**src/rtl/branch_tournament_update.sv**
```systemverilog
// Tournament predictor chooser trainer: buffers resolved branches, applies the
// 2-bit saturating chooser update and forwards each outcome to the component predictors.
module branch_tournament_update #(
    parameter int unsigned FIFO_DEPTH = 4,
    parameter logic [1:0]  INIT_VALUE = 2'b01
) (
    input  logic        clk,
    input  logic        reset,
    input  logic        update_valid,
    output logic        update_ready,
    input  logic [31:0] update_pc,
    input  logic        update_taken,
    input  logic        hist_correct,
    input  logic        glob_correct,
    output logic        train_valid,
    input  logic        train_ready,
    output logic [31:0] train_pc,
    output logic        train_taken,
    input  logic [31:0] rd_pc,
    output logic        rd_choose_global,
    output logic        init_done
);

    localparam int PTR_W = $clog2(FIFO_DEPTH);

    typedef struct packed {
        logic [31:0] pc;
        logic        taken;
        logic        hist_ok;
        logic        glob_ok;
    } outcome_t;

    typedef enum logic {ST_INIT, ST_RUN} state_t;

    // Only the low three bits of the nibble fold reach the index.
    function automatic logic [6:0] pc_index(input logic [31:0] pc);
        logic [2:0] fold;
        fold = '0;
        for (int i = 0; i < 8; i++) fold ^= pc[4*i +: 3];
        return {fold, pc[3:0]};
    endfunction

    function automatic logic [1:0] ctr_next(input logic [1:0] ctr, input logic hist_ok,
                                            input logic glob_ok);
        if (glob_ok && !hist_ok) return (ctr == 2'b11) ? ctr : ctr + 2'b01;
        if (hist_ok && !glob_ok) return (ctr == 2'b00) ? ctr : ctr - 2'b01;
        return ctr;
    endfunction

    state_t      state_q;
    logic [6:0]  sweep_q;
    logic        init_done_q;

    logic [1:0]  cpht_q [128];
    outcome_t    fifo_q [FIFO_DEPTH];
    logic [PTR_W-1:0] wr_ptr_q, rd_ptr_q;
    logic [PTR_W:0]   count_q, count_d;

    logic        s1_valid_q, s1_valid_d;
    outcome_t    s1_out_q, s1_out_d;
    logic [6:0]  s1_idx_q, s1_idx_d;
    logic [1:0]  s1_ctr_q, s1_ctr_d;
    logic        s2_valid_q, s2_valid_d;
    logic [31:0] s2_pc_q, s2_pc_d;
    logic        s2_taken_q, s2_taken_d;
    logic [6:0]  s2_idx_q, s2_idx_d;
    logic [1:0]  s2_ctr_q, s2_ctr_d;

    logic        wr_en;
    logic [6:0]  wr_idx;
    logic [1:0]  wr_data;
    logic        fifo_full, push, pop, train_hs, s2_free, s1_adv;
    logic [1:0]  s1_cur;
    outcome_t    head;
    logic [6:0]  head_idx;

    // NOTE: sequential state uses non-blocking (<=) so every flop samples pre-edge values.
    always_ff @(posedge clk) begin
        if (reset) begin
            state_q     <= ST_INIT;
            sweep_q     <= '0;
            init_done_q <= 1'b0;
        end else begin
            case (state_q)
                ST_INIT: begin
                    sweep_q <= sweep_q + 7'd1;
                    if (sweep_q == 7'd127) begin
                        state_q     <= ST_RUN;
                        init_done_q <= 1'b1;
                    end
                end
                default: ;
            endcase
        end
    end

    assign fifo_full        = (count_q == (PTR_W+1)'(FIFO_DEPTH));
    assign update_ready     = init_done_q && !fifo_full;
    assign push             = update_valid && update_ready;
    assign train_hs         = s2_valid_q && train_ready;
    assign s2_free          = !s2_valid_q || train_ready;
    assign s1_adv           = s1_valid_q && s2_free;
    assign pop              = (count_q != '0) && (!s1_valid_q || s1_adv);
    assign head             = fifo_q[rd_ptr_q];
    assign head_idx         = pc_index(head.pc);
    assign rd_choose_global = init_done_q && cpht_q[pc_index(rd_pc)][1];

    assign train_valid = s2_valid_q;
    assign train_pc    = s2_pc_q;
    assign train_taken = s2_taken_q;
    assign init_done   = init_done_q;

    // The init sweep and the retiring stage-2 write share the single chooser write port.
    always_comb begin
        wr_en   = 1'b0;
        wr_idx  = s2_idx_q;
        wr_data = s2_ctr_q;
        if (state_q == ST_INIT) begin
            wr_en   = 1'b1;
            wr_idx  = sweep_q;
            wr_data = INIT_VALUE;
        end else if (train_hs) begin
            wr_en = 1'b1;
        end
    end

    // NOTE: arrays are not reset; the init sweep defines the chooser and FIFO slots are only read after a push.
    always_ff @(posedge clk) begin
        if (wr_en) cpht_q[wr_idx] <= wr_data;
        if (push)  fifo_q[wr_ptr_q] <= '{update_pc, update_taken, hist_correct, glob_correct};
    end

    // NOTE: every always_comb output gets a default first so no path infers a latch.
    always_comb begin
        count_d = count_q;
        if (push && !pop)      count_d = count_q + (PTR_W+1)'(1);
        else if (pop && !push) count_d = count_q - (PTR_W+1)'(1);

        // Stage 1 tracks writes to its index so back-to-back updates see the latest counter.
        s1_cur     = (wr_en && wr_idx == s1_idx_q) ? wr_data : s1_ctr_q;
        s1_valid_d = s1_valid_q;
        s1_out_d   = s1_out_q;
        s1_idx_d   = s1_idx_q;
        s1_ctr_d   = s1_cur;
        if (pop) begin
            s1_valid_d = 1'b1;
            s1_out_d   = head;
            s1_idx_d   = head_idx;
            s1_ctr_d   = (wr_en && wr_idx == head_idx) ? wr_data : cpht_q[head_idx];
        end else if (s1_adv) begin
            s1_valid_d = 1'b0;
        end

        s2_valid_d = s2_valid_q;
        s2_pc_d    = s2_pc_q;
        s2_taken_d = s2_taken_q;
        s2_idx_d   = s2_idx_q;
        s2_ctr_d   = s2_ctr_q;
        if (s1_adv) begin
            s2_valid_d = 1'b1;
            s2_pc_d    = s1_out_q.pc;
            s2_taken_d = s1_out_q.taken;
            s2_idx_d   = s1_idx_q;
            s2_ctr_d   = ctr_next(s1_cur, s1_out_q.hist_ok, s1_out_q.glob_ok);
        end else if (train_hs) begin
            s2_valid_d = 1'b0;
        end
    end

    always_ff @(posedge clk) begin
        if (reset) begin
            wr_ptr_q   <= '0;
            rd_ptr_q   <= '0;
            count_q    <= '0;
            s1_valid_q <= 1'b0;
            s1_out_q   <= '0;
            s1_idx_q   <= '0;
            s1_ctr_q   <= '0;
            s2_valid_q <= 1'b0;
            s2_pc_q    <= '0;
            s2_taken_q <= 1'b0;
            s2_idx_q   <= '0;
            s2_ctr_q   <= '0;
        end else begin
            if (push) wr_ptr_q <= wr_ptr_q + PTR_W'(1);
            if (pop)  rd_ptr_q <= rd_ptr_q + PTR_W'(1);
            count_q    <= count_d;
            s1_valid_q <= s1_valid_d;
            s1_out_q   <= s1_out_d;
            s1_idx_q   <= s1_idx_d;
            s1_ctr_q   <= s1_ctr_d;
            s2_valid_q <= s2_valid_d;
            s2_pc_q    <= s2_pc_d;
            s2_taken_q <= s2_taken_d;
            s2_idx_q   <= s2_idx_d;
            s2_ctr_q   <= s2_ctr_d;
        end
    end

endmodule

```
**config.mk**
```make
export PLATFORM = asap7
export DESIGN_NAME = branch_tournament_update
export DESIGN_NICKNAME = d
export VERILOG_FILES = /design/src/rtl/branch_tournament_update.sv
export SDC_FILE = /design/constraint.sdc
export NUM_CORES = 1
export LEC_CHECK = 0
export BUFFER_PORTS_ARGS = -buffer_cell BUFx2_ASAP7_75t_R
export CORE_UTILIZATION = 36
export CORNER = TC
export CTS_BUF_LIST = BUFx8_ASAP7_75t_R
export DETAILED_ROUTE_END_ITERATION = 6
export PLACE_DENSITY_LB_ADDON = 0.08
export SYNTH_ARGS = -nofsm -noshare
export SYNTH_HDL_FRONTEND = slang
export SYNTH_SLANG_ARGS = --single-unit
```
**constraint.sdc**
```tcl
# times in ps, capacitances in fF
create_clock -name clk -period 590 [get_ports clk]
set_clock_uncertainty 5 [all_clocks]
set_input_delay 59 -clock clk [delete_from_list [all_inputs] [get_ports clk]]
set_output_delay 59 -clock clk [all_outputs]
set_load 3 [all_outputs]
```
==> summary.md, run 1 <==
| Metric | Value |
|---|---|
| Status | `complete, no violations` |
| IO Pins | `108` |
| Worst Max-Slew Pin Slew | `241.1 ps` |
| Final critical-path share of the clock period | `94.70%` |
| Final Max Tran Viols | `0` |
| CP endpoint kind | `register` |
| Total grt overflow | `0` |
| Syn nets | `3068` |
| Maximum vdd drop | `5.045 mV` |
| TNS Setup | `0 ps` |
| Initial DRC count | `630` |
| CTS max path bufs | `3` |
| Worst r2r dst | `s1_ctr_q[1]` |
| Final hold violations | `0` |
| First-pass GRT wire length | `14670 um` |
| Flop2flop setup slack | `31 ps` |
| DP HPWL | `6257 um` |
| Period minus WS final | `558.7 ps` |
| Num CTS Buffers | `67` |
| Routed wire length | `9994 um` |
| Slowest Stage Delay on Critical Path | `83 ps` |
| Root buffer selected by CTS | `BUFx8` |
| Net count reported at finish | `3097` |
| CP max stage cell | `NOR2x1` |
| Avg Cell Area, Syn | `0.1259 um2` |
| Share of layout cells above drive strength 1 | `26.41%` |
| CP arrival | `640 ps` |
| Die extent in y | `34.38 um` |
| Largest net degree at the start of global routing | `130` |
| CP Depth | `10` |
| Worst path most repeated cell | `AO221x1` |
| Slew headroom | `24.67%` |
| Crit path buf inv count | `1` |
| Inst Count DP | `3182` |
| Static leakage | `361.5 nW` |
| Gate Count Post-Synth | `2997` |
| Wire length per cell | `2.963 um` |
| Critical Path Sink | `s1_ctr_q[1]` |
| Synth area leaders | `DFFHQNx1, OA211x2, AOI21x1` |
| DR vias/cell | `7.995` |
| Initial Util | `36.31%` |
| Placer Congestion | `0.5509` |
| P&R area growth vs syn | `6.186%` |
| Max Cap Viol | `0` |
| Crit Path Class | `reg2reg` |
| CTS resizes | `0` |
| Yosys cell types | `38` |
| DR pass1 iterations | `4` |
| DR vias | `26970` |
| YS warnings | `1` |
| Largest delay share family, worst path | `compound AO/OA/AOI/OAI gates` |
| Hold WS | `8.980 ps` |
| Die Wd | `34.38 um` |
| Die footprint | `1182 um2` |
| Pwr dens | `9609 nW/um2` |
| Total GRT Usage | `9.957%` |
| Core area | `1039 um2` |
| Synthesized area | `377.4 um2` |
| Clock transition at the registers of the reported paths | `15 ps` |
| # port buffers | `100` |
| Worst setup SP type | `register` |
| Max FO, Critical Path | `37` |
| Worst skew pair latency | `94 ps` |
| Synth Flop Type | `DFFHQNx1` |
| Unrepaired setup endpoints after global routing | `no` |
| CP cell instances | `BUFx3 > OA211x2 > OR2x2 > NOR2x1 > AO221x1 > AOI21x1 > OR3x1 > AO33x2 > AO221x1 > AO221x1` |
| CTS tree | `done` |
| # rows | `119` |
| R2R cell count | `10` |
| #FFs+latches synth | `494` |
| Final routed DRC violation total | `0` |
| Hold Crit Class | `in2reg` |
| Worst setup slack after layout | `31.26 ps` |
| CTS sink count | `494` |
| Fmax | `1790 MHz` |
| Post-synth ARST share | `0%` |
| Antenna diodes | `0` |
| Layout Cells excl Fill | `3373` |
| H-tree levels | `3` |
| Top cell type's share of synthesized area | `38.17%` |
| Register area share after synthesis | `38.17%` |
| Crit path required time | `672 ps` |
| Vias in the first global route | `24750` |
| Commonest cells after routing, fill and taps aside | `DFFHQNx1, NAND2x1, AND3x1, OA211x2, AOI21x1` |
| Yosys top cell by area | `DFFHQNx1` |
| Routed Antenna Nets | `0` |
| Final setup violating endpoints | `0` |
| Commonest non-fill, non-tap cell in the layout | `DFFHQNx1` |
| Worst slack at placement | `42.03 ps` |
[power breakdown]
part,switching [mW],leakage [nW],internal (mW)
Sequential,0.0600,107,1.17
Clock,0.389,21.3,0.484
Combinational,0.961,233,0.784
[flip-flops by register name, summed over array words and instances (netlist names), 3 cells and up, named ones only]
name	count
s1_idx_q	3
s1_out_q	35
sweep_q	7
count_q	3
train_pc	32
s2_idx_q	3
cpht_q	256
fifo_q	140
[logic make-up after synthesis]
family / count (synthesis) / synth area share (%)
AOI/OAI and AO/OA: 927 / 27.30
DFF: 494 / 38.17
xor gates and xnor gates: 70 / 3.006
and+or+nand+nor: 997 / 23.26
buffers and inverters: 509 / 8.268
[Yosys cell counts, types with 3 or more instances]
master,n
AO21x1,236
DFFHQNx1,494
BUFx2,242
AOI211x1,12
AND3x1,307
OA21x2,57
AOI21x1,271
OA33x2,16
XOR2x2,11
AO221x1,22
BUFx3,14
NAND2x1,326
OR3x1,105
BUFx6f,5
OA211x2,279
AO211x2,3
BUFx4f,4
AND2x2,59
OAI21x1,21
OR4x1,5
OAI22x1,3
XNOR2x2,51
NOR2x1,176
OR2x2,9
NAND3x1,3
INVx1,240
AOI221x1,3
XNOR2x1,8
[stage by stage]
stage               util (%)  instance area [um2]  total power, mW
global route           38.56                400.7            3.979
detailed placement     36.47                379.0            2.999
finish                 38.56                400.7            3.850
global placement       36.47                379.0            2.998
CTS                    38.56                400.7            3.871
floorplan                  -                377.4            2.698
[layer usage]
| layer | track usage [%] | wire [um] |
|---|---|---|
| M4 | 2.058 | 638 |
| M3 | 21.83 | 5177 |
| M6 | 0 | 3 |
| M7 | 0 | 0 |
| M2 | 22.39 | 3946 |
| M5 | 1.742 | 229 |
[timing repair]
item                                   CTS  global route
endpoints found under the hold margin  146             0
hold buffers                            73             0
setup buffers                            0             0
[worst min-delay path, cell delays in order]
cell    delay [ps]
BUFx2           17
BUFx2           22
AO21x1          21
[worst min-delay path by stage]
stage | startpoint | endpoint | slack (ps) | cells after the start
after floorplan | cpht_q[80][0] | cpht_q[80][0] | 46 | 1
after detailed placement | cpht_q[18][0] | cpht_q[18][0] | 47 | 1
after global placement | cpht_q[114][0] | cpht_q[114][0] | 47 | 1
after CTS | update_pc[13] | fifo_q[3][16] | 0.5 | 3
final | update_pc[13] | fifo_q[2][16] | 9 | 3
after global routing | update_pc[13] | fifo_q[3][16] | 0.03 | 3
[layout make-up]
class	count	area, um2
timing repair buffer	227	18.81
inverter	242	10.63
fill	5125	638.6
clock inverter	36	2.027
tap	298	8.690
sequential	494	144.1
multi-input combinational	1994	202.1
clock buffer	82	14.35
(Power assumes the default switching activity.)
==> run 2, diff against run 1 <==
--- a/config.mk
+++ b/config.mk
@@ -5,11 +5,11 @@
 export SDC_FILE = /design/constraint.sdc
 export NUM_CORES = 1
 export LEC_CHECK = 0
-export BUFFER_PORTS_ARGS = -buffer_cell BUFx2_ASAP7_75t_R
 export CORE_UTILIZATION = 36
 export CORNER = TC
 export CTS_BUF_LIST = BUFx8_ASAP7_75t_R
 export DETAILED_ROUTE_END_ITERATION = 6
+export DONT_BUFFER_PORTS = 1
 export PLACE_DENSITY_LB_ADDON = 0.08
 export SYNTH_ARGS = -nofsm -noshare
 export SYNTH_HDL_FRONTEND = slang
==> run 2 against run 1 <==
Net effect:
- non-clock buffer count shrank 26
- highest routed layer unchanged
- critical endpoint is now s1_ctr_q[0]
- power shrank 0.10%
- final cell count shrank 0.86%
==> summary.md, run 2 (synthesis results as in run 1) <==
| Metric | Value |
|---|---|
| Hold WS | `8.219 ps` |
| Worst path most repeated cell | `OA211x2` |
| R2R cell count | `10` |
| DR vias/cell | `7.978` |
| Unrepaired setup endpoints after global routing | `no` |
| Status | `complete, no violations` |
| Hold_sp | `update_pc[8]` |
| Share of layout cells above drive strength 1 | `25.90%` |
| Max Cap Viol | `0` |
| Vias in the first global route | `24440` |
| CTS max path bufs | `3` |
| TNS Setup | `0 ps` |
| Max FO, Critical Path | `119` |
| Root buffer selected by CTS | `BUFx8` |
| Fmax | `1864 MHz` |
| Cell depth of the worst min-delay path | `3` |
| P&R area growth vs syn | `5.710%` |
| Hold endpoint | `fifo_q[1][11]` |
| DR top layer | `M6` |
| IO Pins | `108` |
| Worst r2r dst | `s1_ctr_q[0]` |
| Die footprint | `1182 um2` |
| CTS tree | `done` |
| Initial DRC count | `570` |
| Hold Crit Class | `in2reg` |
| Part of the power in the clock network | `22.9%` |
| Final routed DRC violation total | `0` |
| Placer Congestion | `0.5498` |
| Antenna diodes | `0` |
| CP arrival | `618 ps` |
| Largest net degree at the start of global routing | `130` |
| Sw Ratio | `35.85%` |
| Largest registers | `cpht_q x256, fifo_q x140, s1_out_q x35` |
| H-tree levels | `3` |
| M2 Routed Length | `3964 um` |
| M4 wire length | `690 um` |
| Commonest non-fill, non-tap cell in the layout | `DFFHQNx1` |
| Top reg by flops | `cpht_q` |
| DR vias | `26680` |
| Period minus WS final | `536.5 ps` |
| CP max stage cell | `DFFHQNx3` |
| Routed Antenna Nets | `0` |
| Final setup violating endpoints | `0` |
| Die Wd | `34.38 um` |
| Flop2flop setup slack | `53 ps` |
| Wire length per cell | `2.996 um` |
| Total GRT Usage | `9.937%` |
| Crit path required time | `672 ps` |
| CP cell instances | `BUFx24 > OA211x2 > NOR2x1 > XNOR2x1 > XNOR2x2 > XNOR2x1 > AND2x2 > OA211x2 > OR5x1 > OA211x2` |
| CP endpoint kind | `register` |
| M3 wire length | `5116 um` |
| Final Max Tran Viols | `0` |
| Slowest Stage Delay on Critical Path | `86 ps` |
| First-pass GRT wire length | `14580 um` |
| Static leakage | `360.7 nW` |
| Commonest cells after routing, fill and taps aside | `DFFHQNx1, NAND2x1, AND3x1, OA211x2, AOI21x1` |
| Die extent in y | `34.38 um` |
| Int Pwr | `2.467 mW` |
| Crit Path Class | `reg2reg` |
| Layout Cells excl Fill | `3344` |
| Total grt overflow | `0` |
| Design Power | `3.846 mW` |
| Max reg flops | `256` |
| Dpl cell area | `371.2 um2` |
| DR pass1 iterations | `5` |
| Maximum vdd drop | `4.677 mV` |
| Final hold violations | `0` |
| Clock transition at the registers of the reported paths | `15 ps` |
| Worst setup SP type | `register` |
| Pwr dens | `9642 nW/um2` |
| Design Area, Final | `398.9 um2` |
| Sequential share of power | `32.1%` |
| Net count reported at finish | `3071` |
| Inst Count DP | `3077` |
| NetSw | `1.379 mW` |
| DP HPWL | `6199 um` |
| Worst Max-Slew Pin Slew | `227.0 ps` |
| Largest delay share family, worst path | `compound AO/OA/AOI/OAI gates` |
| Routed wire length | `10020 um` |
| Initial Util | `36.31%` |
| # rows | `119` |
| Core area | `1039 um2` |
| Num CTS Buffers | `67` |
| Comb power frac | `45.1%` |
| Worst skew pair latency | `94 ps` |
| CTS sink count | `494` |
| Final critical-path share of the clock period | `90.93%` |
| Slew headroom | `29.07%` |
| Crit path buf inv count | `1` |
| # port buffers | `0` |
==> run 2: how the worst max path moves through the flow <==
| stage | start | slack (ps) | cells after the start | endpoint |
|---|---|---|---|---|
| floorplan | register | 152 | 13 | s1_ctr_q[0] |
| global placement | register | 48 | 11 | s1_ctr_q[1] |
| detailed placement | register | 44 | 10 | s1_ctr_q[0] |
| CTS | register | 39 | 11 | s1_ctr_q[1] |
| global route | register | 30 | 11 | s1_ctr_q[1] |
| finish | register | 53 | 10 | s1_ctr_q[0] |
==> run 2: cell type report <==
class / instances / area [um2]
inverter: 242 / 10.63
fill: 5079 / 640.4
timing repair buffer: 201 / 16.94
sequential: 494 / 144.1
clock buffer: 85 / 14.87
clock inverter: 30 / 1.575
tap: 298 / 8.690
multi-input combinational: 1994 / 202.1
==> run 2: timing repair <==
action / in CTS / in global routing
hold buffers: 144 / 0
setup endpoints to repair: 0 / 2
setup buffers: 0 / 8
hold endpoints to repair: 147 / 0
resized for setup: 0 / 0
==> run 2: metrics by stage <==
step | util [%] | setup slack, ps
after global placement | 35.72 | 47.56
final | 38.38 | 53.49
after detailed placement | 35.72 | 44.42
after CTS | 38.31 | 38.61
after floorplan | - | 151.6
after global routing | 38.38 | 29.90
==> run 2: power groups by stage <==
stage               clock (mW)  sequential (mW)  combinational, mW
CTS                      0.890             1.24               1.70
global route             0.928             1.24               1.81
finish                   0.879             1.23               1.73
detailed placement           0             1.26               1.68
floorplan                    0             1.25               1.44
global placement             0             1.27               1.67
==> run 2: tightest hold or removal path, delay by kind of cell <==
kind	cells	cell delay, ps
buf+inv	2	37
compound gates	1	22
==> run 2: metal layers <==
layer,global-route usage (%),up-vias
M1,-,10290
M2,22.37,15070
M3,21.39,1144
M4,2.471,172
M5,1.819,2
M6,0,0
M7,0,-
==> run 3, diff against run 2 <==
--- a/config.mk
+++ b/config.mk
@@ -5,11 +5,13 @@
 export SDC_FILE = /design/constraint.sdc
 export NUM_CORES = 1
 export LEC_CHECK = 0
+export CORE_MARGIN = 1.5
 export CORE_UTILIZATION = 36
 export CORNER = TC
 export CTS_BUF_LIST = BUFx8_ASAP7_75t_R
 export DETAILED_ROUTE_END_ITERATION = 6
 export DONT_BUFFER_PORTS = 1
+export MAX_ROUTING_LAYER = M5
 export PLACE_DENSITY_LB_ADDON = 0.08
 export SYNTH_ARGS = -nofsm -noshare
 export SYNTH_HDL_FRONTEND = slang
==> run 3 against run 2 <==
Net effect:
- sequential power barely moved
- power fell by 0.92%
- worst setup slack got worse by 34 ps
- global-route usage rose by 2.2 points
- non-clock buffer count fell by 2
- critical path type unchanged
- critical endpoint unchanged
==> summary.md, run 3 (synthesis results as in run 1) <==
| Metric | Value |
|---|---|
| Max reg flops | `256` |
| CP endpoint kind | `register` |
| Post-CTS Setup Bufs | `0` |
| CP arrival | `651 ps` |
| Worst slack at placement | `36.51 ps` |
| P&R area growth vs syn | `5.529%` |
| Initial DRC count | `633` |
| CTS sink count | `494` |
| IO Pins | `108` |
| Worst Max-Slew Pin Slew | `292.3 ps` |
| Crit path required time | `671 ps` |
| TNS Setup | `0 ps` |
| Net count reported at finish | `3068` |
| Worst setup SP type | `register` |
| Initial Util | `36.31%` |
| Largest registers | `cpht_q x256, fifo_q x140, s1_out_q x35` |
| Vias in the first global route | `24570` |
| CTS max path bufs | `3` |
| Root buffer selected by CTS | `BUFx8` |
| Core area | `1039 um2` |
| Crit Path Class | `reg2reg` |
| CTS tree | `done` |
| Final critical-path share of the clock period | `96.66%` |
| Final routed DRC violation total | `0` |
| Die footprint | `1251 um2` |
| Unrepaired setup endpoints after global routing | `no` |
| Final hold violations | `0` |
| Final setup violating endpoints | `0` |
| Slew headroom | `8.655%` |
| Placer Congestion | `0.5835` |
| # rows | `119` |
| Total GRT Usage | `12.14%` |
| Die extent in y | `35.38 um` |
| DR vias/cell | `7.969` |
| DR vias | `26620` |
| Antenna diodes | `0` |
| Flop2flop setup slack | `20 ps` |
| Hold endpoint | `fifo_q[0][3]` |
| Fmax | `1754 MHz` |
| Routed Antenna Nets | `0` |
| # port buffers | `0` |
| Max Cap Viol | `0` |
| Top reg by flops | `cpht_q` |
| Hold Crit Class | `in2reg` |
| Share of layout cells above drive strength 1 | `25.70%` |
| Max FO, Critical Path | `46` |
| DR pass1 iterations | `4` |
| Filler cell count | `5174` |
| Num CTS Buffers | `66` |
| Clock transition at the registers of the reported paths | `14 ps` |
| Worst skew pair latency | `93 ps` |
| Worst setup slack after layout | `19.72 ps` |
| H-tree levels | `3` |
| Total grt overflow | `0` |
| Commonest cells after routing, fill and taps aside | `DFFHQNx1, NAND2x1, AND3x1, OA211x2, AOI21x1` |
| Static leakage | `359.5 nW` |
| Hold_sp | `update_pc[0]` |
| Maximum vdd drop | `4.654 mV` |
| Period minus WS final | `570.3 ps` |
| DP HPWL | `6274 um` |
| Cell depth of the worst min-delay path | `3` |
| Worst r2r dst | `s1_ctr_q[0]` |
| R2R cell count | `12` |
| Die Wd | `35.38 um` |
| First-pass GRT wire length | `14690 um` |
| CTS resizes | `0` |
| Commonest non-fill, non-tap cell in the layout | `DFFHQNx1` |
| Routed wire length | `10020 um` |
| Final Max Tran Viols | `0` |
| Wire length per cell | `2.999 um` |
| Post-CTS Hold Fix Bufs | `147` |
| Largest net degree at the start of global routing | `130` |
| Status | `complete, no violations` |
| Pwr dens | `9570 nW/um2` |
[run 3: layout make-up]
class / instances / area (um2) / share of cell area (%)
clock inverter: 30 / 1.516 / 0.3808
tap: 298 / 8.690 / 2.182
inverter: 242 / 10.63 / 2.669
timing repair buffer: 199 / 16.49 / 4.141
multi-input combinational: 1994 / 202.1 / 50.76
clock buffer: 84 / 14.70 / 3.691
sequential: 494 / 144.1 / 36.18
[run 3: worst max path at each step]
stage	start	to	slack, ps	depth (start not counted)
3_3_place_gp	register	s1_ctr_q[1]	38	12
3_5_place_dp	register	s1_ctr_q[0]	37	12
6_report	register	s1_ctr_q[0]	20	12
2_1_floorplan	register	s1_ctr_q[0]	152	13
5_1_grt	register	s1_ctr_q[1]	9	12
4_1_cts	register	s1_ctr_q[1]	32	12
[run 3: stage by stage]
stage	instance area [um2]	hold slack, ps	instances	utilization [%]	power, mW
after CTS	398.2	0.1687	3341	38.32	3.833
after detailed placement	371.3	47.58	3080	35.73	2.951
final	398.2	9.737	3341	38.32	3.811
after global routing	398.2	0.01908	3341	38.32	3.941
after global placement	371.3	46.98	3080	35.73	2.948
after floorplan	377.4	45.65	2997	-	2.698
[run 3: layer usage]
layer,wire (um),global-route usage (%)
M6,0,-
M7,0,-
M5,230,1.572
M4,557,2.220
M2,3970,20.38
M3,5262,20.77
[run 3: critical path, cell delays in order, from the launching register on]
cell and delay [ps]:
DFFHQNx3 79, BUFx6f 41, NAND2x1 21, OA211x2 30, NOR2x1 35, BUFx3 43, NOR2x1 69, AO221x1 59
AOI21x1 14, OR3x1 34, AND3x1 20, OR5x1 51, OA211x2 39
[run 3: where the power goes]
| group | switching, mW | internal (mW) | total (mW) | leakage [nW] |
|---|---|---|---|---|
| sequential | 0.0590 | 1.17 | 1.23 | 107 |
| clock | 0.380 | 0.490 | 0.870 | 21.2 |
| combinational | 0.947 | 0.763 | 1.71 | 231 |
